$ cat config.mk
export PLATFORM = ihp-sg13g2
export DESIGN_NAME = finish_aggregator
export DESIGN_NICKNAME = d
export VERILOG_FILES = /design/src/rtl/finish_aggregator.sv
export SDC_FILE = /design/constraint.sdc
export NUM_CORES = 1
export LEC_CHECK = 0
export BUFFER_PORTS_ARGS = -buffer_cell sg13g2_buf_2
export CAP_MARGIN = 20
export CELL_PAD_IN_SITES_DETAIL_PLACEMENT = 1
export CELL_PAD_IN_SITES_GLOBAL_PLACEMENT = 2
export CORE_MARGIN = 20
export CORE_UTILIZATION = 33
export CTS_BUF_LIST = sg13g2_buf_8
export DETAILED_ROUTE_END_ITERATION = 7
export PLACE_DENSITY = 0.82
export SYNTH_ARGS = -nofsm -noshare
export SYNTH_HDL_FRONTEND = slang
export SYNTH_SLANG_ARGS = --single-unit
$ cat constraint.sdc
create_clock -name clk -period 1.7 [get_ports clk]
set_input_delay 0.085 -clock clk [delete_from_list [all_inputs] [get_ports clk]]
set_output_delay 0.085 -clock clk [all_outputs]
set_load 0.01 [all_outputs]
$ cat src/rtl/finish_aggregator.sv
// finish_aggregator: sticky per-PU finish capture with masked all-finished
// detection, a one-cycle done pulse per iteration and a wrapping iteration
// counter. AUTO_CLEAR=1 drops all finish bits the cycle after each pulse.
// Optional watchdog: define FINISH_AGG_TIMEOUT_EN to add the timeout_cycles
// input, the sticky timeout_flag output and the cycle counter behind them.
module finish_aggregator #(
    parameter int N_PU       = 8,
    parameter int ITER_W     = 16,
    parameter int AUTO_CLEAR = 0,
    parameter int TIMEOUT_W  = 24
) (
    input  logic                         clk,
    input  logic                         reset,
    input  logic                         clear_finish_reg,
    input  logic [N_PU-1:0]              set_finish,
    input  logic [N_PU-1:0]              pu_enable_mask,
    output logic [N_PU-1:0]              finish_reg,
    output logic [$clog2(N_PU+1)-1:0]    finish_count,
    output logic                         all_finished,
    output logic                         done_pulse,
    output logic [ITER_W-1:0]            iteration_count
`ifdef FINISH_AGG_TIMEOUT_EN
    ,
    input  logic [TIMEOUT_W-1:0]         timeout_cycles,
    output logic                         timeout_flag
`endif
);

    localparam int CNT_W = $clog2(N_PU + 1);

    typedef enum logic {
        ST_RUN  = 1'b0,
        ST_DONE = 1'b1
    } state_t;

    state_t              state_q, state_d;
    logic [N_PU-1:0]     finish_q, finish_d;
    logic                done_pulse_q, done_pulse_d;
    logic [ITER_W-1:0]   iter_q, iter_d;
    logic [N_PU-1:0]     masked_finish;
    logic                clear_any;
    logic                run_to_done;
    logic [CNT_W-1:0]    count_sum;

    // Auto-clear acts exactly like a host clear, one cycle after the pulse.
    assign clear_any   = clear_finish_reg || ((AUTO_CLEAR != 0) && (state_q == ST_DONE));
    assign run_to_done = (state_q == ST_RUN) && all_finished && !clear_finish_reg;

    // Per-bit capture: clear beats a coincident set, so the PU must re-assert.
    genvar gi;
    generate
        for (gi = 0; gi < N_PU; gi++) begin : g_bit
            assign finish_d[gi]      = clear_any ? 1'b0 : (finish_q[gi] | set_finish[gi]);
            assign masked_finish[gi] = finish_q[gi] & pu_enable_mask[gi];
        end
    endgenerate

    // Popcount of the enabled finished PUs.
    always_comb begin
        count_sum = '0;
        for (int i = 0; i < N_PU; i++) begin
            count_sum = count_sum + CNT_W'(masked_finish[i]);
        end
    end

    // An empty mask never completes; otherwise every enabled PU must be done.
    assign all_finished    = (pu_enable_mask != '0) && (masked_finish == pu_enable_mask);
    assign finish_count    = count_sum;
    assign finish_reg      = finish_q;
    assign done_pulse      = done_pulse_q;
    assign iteration_count = iter_q;

    // Next-state for the RUN/DONE iteration FSM, pulse and iteration counter.
    always_comb begin
        state_d      = state_q;
        done_pulse_d = 1'b0;
        iter_d       = iter_q;
        if (clear_finish_reg) begin
            state_d = ST_RUN;
        end else begin
            case (state_q)
                ST_RUN: begin
                    if (all_finished) begin
                        state_d      = ST_DONE;
                        done_pulse_d = 1'b1;
                        iter_d       = iter_q + ITER_W'(1);
                    end
                end
                ST_DONE: begin
                    if (AUTO_CLEAR != 0) begin
                        state_d = ST_RUN;
                    end
                end
                default: state_d = ST_RUN;
            endcase
        end
    end

    // State, capture bits, pulse and iteration counter registers.
    always_ff @(posedge clk) begin
        if (reset) begin
            state_q      <= ST_RUN;
            finish_q     <= '0;
            done_pulse_q <= 1'b0;
            iter_q       <= '0;
        end else begin
            state_q      <= state_d;
            finish_q     <= finish_d;
            done_pulse_q <= done_pulse_d;
            iter_q       <= iter_d;
        end
    end

`ifdef FINISH_AGG_TIMEOUT_EN
    logic [TIMEOUT_W-1:0] wd_q, wd_d;
    logic                 timeout_flag_q, timeout_flag_d;

    // Watchdog restarts on clear or completion, counts while in RUN, saturates.
    always_comb begin
        wd_d           = wd_q;
        timeout_flag_d = timeout_flag_q;
        if (clear_finish_reg || run_to_done) begin
            wd_d = '0;
        end else if ((state_q == ST_RUN) && (wd_q != '1)) begin
            wd_d = wd_q + TIMEOUT_W'(1);
        end
        if (clear_finish_reg) begin
            timeout_flag_d = 1'b0;
        end else if ((timeout_cycles != '0) && (wd_q == timeout_cycles)) begin
            timeout_flag_d = 1'b1;
        end
    end

    // Watchdog counter and sticky flag registers.
    always_ff @(posedge clk) begin
        if (reset) begin
            wd_q           <= '0;
            timeout_flag_q <= 1'b0;
        end else begin
            wd_q           <= wd_d;
            timeout_flag_q <= timeout_flag_d;
        end
    end

    assign timeout_flag = timeout_flag_q;
`else
    logic unused_run_to_done;
    assign unused_run_to_done = run_to_done;
`endif

endmodule

# After elaboration in Yosys (flattened, before gate mapping)
# Cells that the tools add are included.
[word_totals] ff_bits=26 in_bits=19 output_inout_bits=30 wordCells=38
[op_classes] n_addsub=8 n_eq_ne=1 muxes=2 bitwise=18 reduce_logical=5
[op_table] op="adder 16 x 1 -> 16 bit (second input constant)" count=1
[op_table] op="adder 4 x 1 -> 4 bit" count=4
[op_table] op="AND 1 bit" count=8
[op_table] op="== test 8 bit" count=1
[op_table] op="bitwise OR 1 bit" count=8
[op_table] op="nonzero test 8 bit" count=1
[op_table] op="adder 3 x 1 -> 4 bit" count=1
[op_table] op="adder 2 x 1 -> 3 bit" count=1
[op_table] op="AND reduction 3 bit" count=1
[op_table] op="OR reduction 3 bit" count=1
[op_table] op="adder 1 x 1 -> 2 bit" count=1
[op_table] op="two-way mux 1 bit" count=2
[op_table] op="NOT 1 bit" count=2
[op_table] op="OR reduction 2 bit" count=1
[op_table] op="logical AND 1 bit" count=1

# Logic depth before layout (Yosys ltp)
[depth] ltp_word=8 depth_mapped=9 ltp_nobuf=7

# Least setup slack after synthesis
# OpenSTA, ideal clock, no wires.
[synth_path] path_type="flip-flop to flip-flop" from="register finish_q[7], in the netlist finish_reg[7]" to="register iter_q[14], in the netlist iteration_count[14]" setup_ns=0.117 arrival_time_ns=1.216 t_required_ns=1.583 setup_slack_ns=0.367 stages_incl_launch_ff=10 path_buffers=2 synth_period_minus_slack_ns=1.333 path_cell_list="dfrbpq_1 > nor2b_1 > nor4_2 > and4_1 > buf_4 > and4_1 > buf_8 > nand4_1 > nor3_1 > a21o_1"
[synth_via] elab_chain_cells=4
[synth_lines] element="from (decl)" line="37" source="logic [N_PU-1:0] finish_q, finish_d;"
[synth_lines] element="from (signal assigned)" line="108" source="finish_q <= finish_d;"
[synth_lines] element="AND 1 bit" line="54" source="assign masked_finish[gi] = finish_q[gi] & pu_enable_mask[gi];"
[synth_lines] element="== test 8 bit" line="67" source="assign all_finished = (pu_enable_mask != '0) && (masked_finish == pu_enable_mask);"
[synth_lines] element="logical AND 1 bit" line="67"
[synth_lines] element="net all_finished" line="19" source="output logic all_finished,"
[synth_lines] element="AND reduction 3 bit (no line)"
[synth_lines] element="to (signal assigned)" line="110" source="iter_q <= iter_d;"
[synth_lines] element="to (decl)" line="39" source="logic [ITER_W-1:0] iter_q, iter_d;"
# The timed path passes the listed nets, and every way through them passes these cells.
# A chain may end at the register's enable or synchronous reset.

# Worst setup path in the final report
[layout_path] from="register finish_q[3], in the netlist finish_reg[3]" to="output finish_count[1]"
[layout_via] elab_chain_cells=6
[layout_lines] element="AND 1 bit" line="54"
[layout_lines] element="adder 3 x 1 -> 4 bit" line="62" source="count_sum = count_sum + CNT_W'(masked_finish[i]);"
[layout_lines] element="adder 4 x 1 -> 4 bit (4 in a row)" line="62"
[layout_lines] element="to (decl)" line="18" source="output logic [$clog2(N_PU+1)-1:0] finish_count,"
# Every way passes these cells.

==> run summary <==
# rows: 22
RSZ-0062 raised after global routing: false
CP startpoint: finish_reg[3]
DRC: 0
Syn_area_per_cell: 16.1 sq um
Worst Skew: 1.41 ps
Final worst-path cycle share: 0.915
First-pass GRT wire length: 8410 microns
Gr usage total: 0.0464
Fmax: 643 MHz
Io pins: 49
Via Count: 1,194
Synthesized flop and latch total: 26
Maxcap violations: 0
Register clock-pin slew on the reported worst setup and hold paths: 30 ps
Clk buf depth: 2
Final Setup Violations: 0
Post-synthesis simple-gate area fraction: 0.265
Initial antenna violation count: 0
Core area: 7340 sq um
Crit path DAT: 1470 ps
Final ANT Viol Nets: 0
Static leakage: 242 nW
HPWL after DPL: 4560 microns
Tmin final: 1550 ps
Max-fanout violation count: 0
Largest net degree at the start of global routing: 8
Synth area leader: dfrbpq_1
GPL Wtd Cong: 0.487
Worst-Skew Late Latency: 140 ps
Layout Nets: 261
Cts repair resizes: 0
Slew @ Worst Pin: 258 ps
Worst setup EP type: output port
Worst reg2reg path startpoint: finish_reg[7]
Top-count cell post-synth: nor2_1
Setup TNS Final: 0 ps
Root Buffer Master: buf_8
Well tap count: 0
Crit path kind: reg2out
Post-synth top cells: 30 x nor2_1, 26 x dfrbpq_1, 20 x nand2_1
CTS tree: built
CTS H-tree depth: 2
Compound-Gate Fraction of Synth Area: 0.0669
TritonCTS buffer count: 5
Post-synthesis xor/xnor area fraction: 0.134
Max VDD drop: 3.08 mV
Power density cells: 390 nW/um^2
Die X: 129 microns
Hold Path Class: in2reg
I/O Buffers: 48
Area contributors post-synth: dfrbpq_1 49%, nor2_1 8.4%, xnor2_1 6.7%, xor2_1 6.7%, nand2_1 5.6%
CTS Hold Buffers Added: 0
Largest family of logic cells by synthesized area: simple AND/OR/NAND/NOR gates
DIE HEIGHT: 129 microns
Routed len/inst: 22.3 microns
Worst-path fanout max: 6
Final WL: 5400 microns
Total grt overflow: 0
Fraction of layout cells with a size suffix above 1: 0.227
Hold slack: 113 ps
Final core utilization: 0.453
Vias per Instance: 4.93
Top FF cell, synth: dfrbpq_1
Vias in the first global route: 1,334
Worst slew margin: 0.897
Register area share after synthesis: 0.490
ANT cells: 0
CTS Sinks: 26
DRT iter0 DRCs: 41
Post-Synthesis Cells: 162
Post-synthesis cell area: 2600 sq um
Setup bufs post-CTS: 0
Status: completed
Max reg flops: 16
Fillers: 541
Crit path launch type: flop
Synth cell types: 27
Worst hold start: set_finish[1]
Initial core utilization: 0.354
DR pass1 iterations: 4
Req. time, crit path: 1620 ps
Yosys top cell area share: 0.490
Die Area: 16,600 sq um
Max Slew Vio Count: 0
Final Hold Vio Count: 0
Yosys warning count: 1
Post-synthesis mux area share: 0
Area delta synth->final: 27.8%
-- worst max-delay path: stages (launching register included) --
cell	delay, ps
dfrbpq_1	210
nand2_1	120
xnor2_1	130
xnor2_1	160
xnor2_1	270
a21o_1	200
a21oi_1	50
xnor2_1	100
buf_2	90
-- power breakdown --
group,switching (mW),total [mW],internal [mW]
Sequential,0.00475,0.843,0.838
Combinational,0.0487,0.0859,0.0371
Clock,0.146,0.367,0.221
Total,0.200,1.30,1.10
-- per-layer routing --
metal / track usage / wire (microns) / up-vias
Metal5: 0 / 0 / -
Metal4: 0 / 0 / 0
Metal3: 0.0785 / 2570 / 0
Metal2: 0.111 / 2830 / 513
Metal1: - / - / 681
-- per-stage QoR --
step / std cells / instance area, sq um / setup WS (ps) / total power, mW
final: 242 / 3320 / 145 / 1.30
after global routing: 242 / 3320 / 25.7 / 1.34
after CTS: 242 / 3320 / 134 / 1.31
after detailed placement: 235 / 3200 / 234 / 0.937
after global placement: 235 / 3200 / 266 / 0.937
after floorplan: 187 / 2780 / 367 / 0.897
-- layout by cell type, fill, tap and decap left out, types with 4 or more instances in the layout --
master and n:
buf_2 48, nor2_1 30, dfrbpq_1 26, tiehi 26
nand2_1 20, xnor2_1 12, xor2_1 12, inv_1 11
a21oi_1 6, o21ai_1 5, and2_1 5, buf_8 5
buf_1 5, nand3_1 4, nor2b_1 4
-- kinds of logic after synthesis --
| family | Yosys count |
|---|---|
| buf+inv | 14 |
| simple gates | 80 |
| other cells | 1 |
| compound gates | 17 |
| flops | 26 |
| xor+xnor | 24 |
-- layout make-up --
type	count	area, sq um	share of cell area
clock inverter	2	10.9	0.00328
timing repair buffer	53	472	0.142
clock buffer	5	118	0.0355
sequential	26	1270	0.383
inverter	9	49.0	0.0147
multi-input combinational	121	1210	0.365
tie	26	189	0.0568
-- final timing paths --
path / end / slack (ps) / depth (start not counted)
setup reg to reg: iteration_count[11] / 260 / 8
hold reg to reg: state_q / 310 / 2
setup / recovery: finish_count[1] / 150 / 8
hold / removal: finish_reg[1] / 110 / 3
No activity file was read; power rests on OpenSTA's default activity.
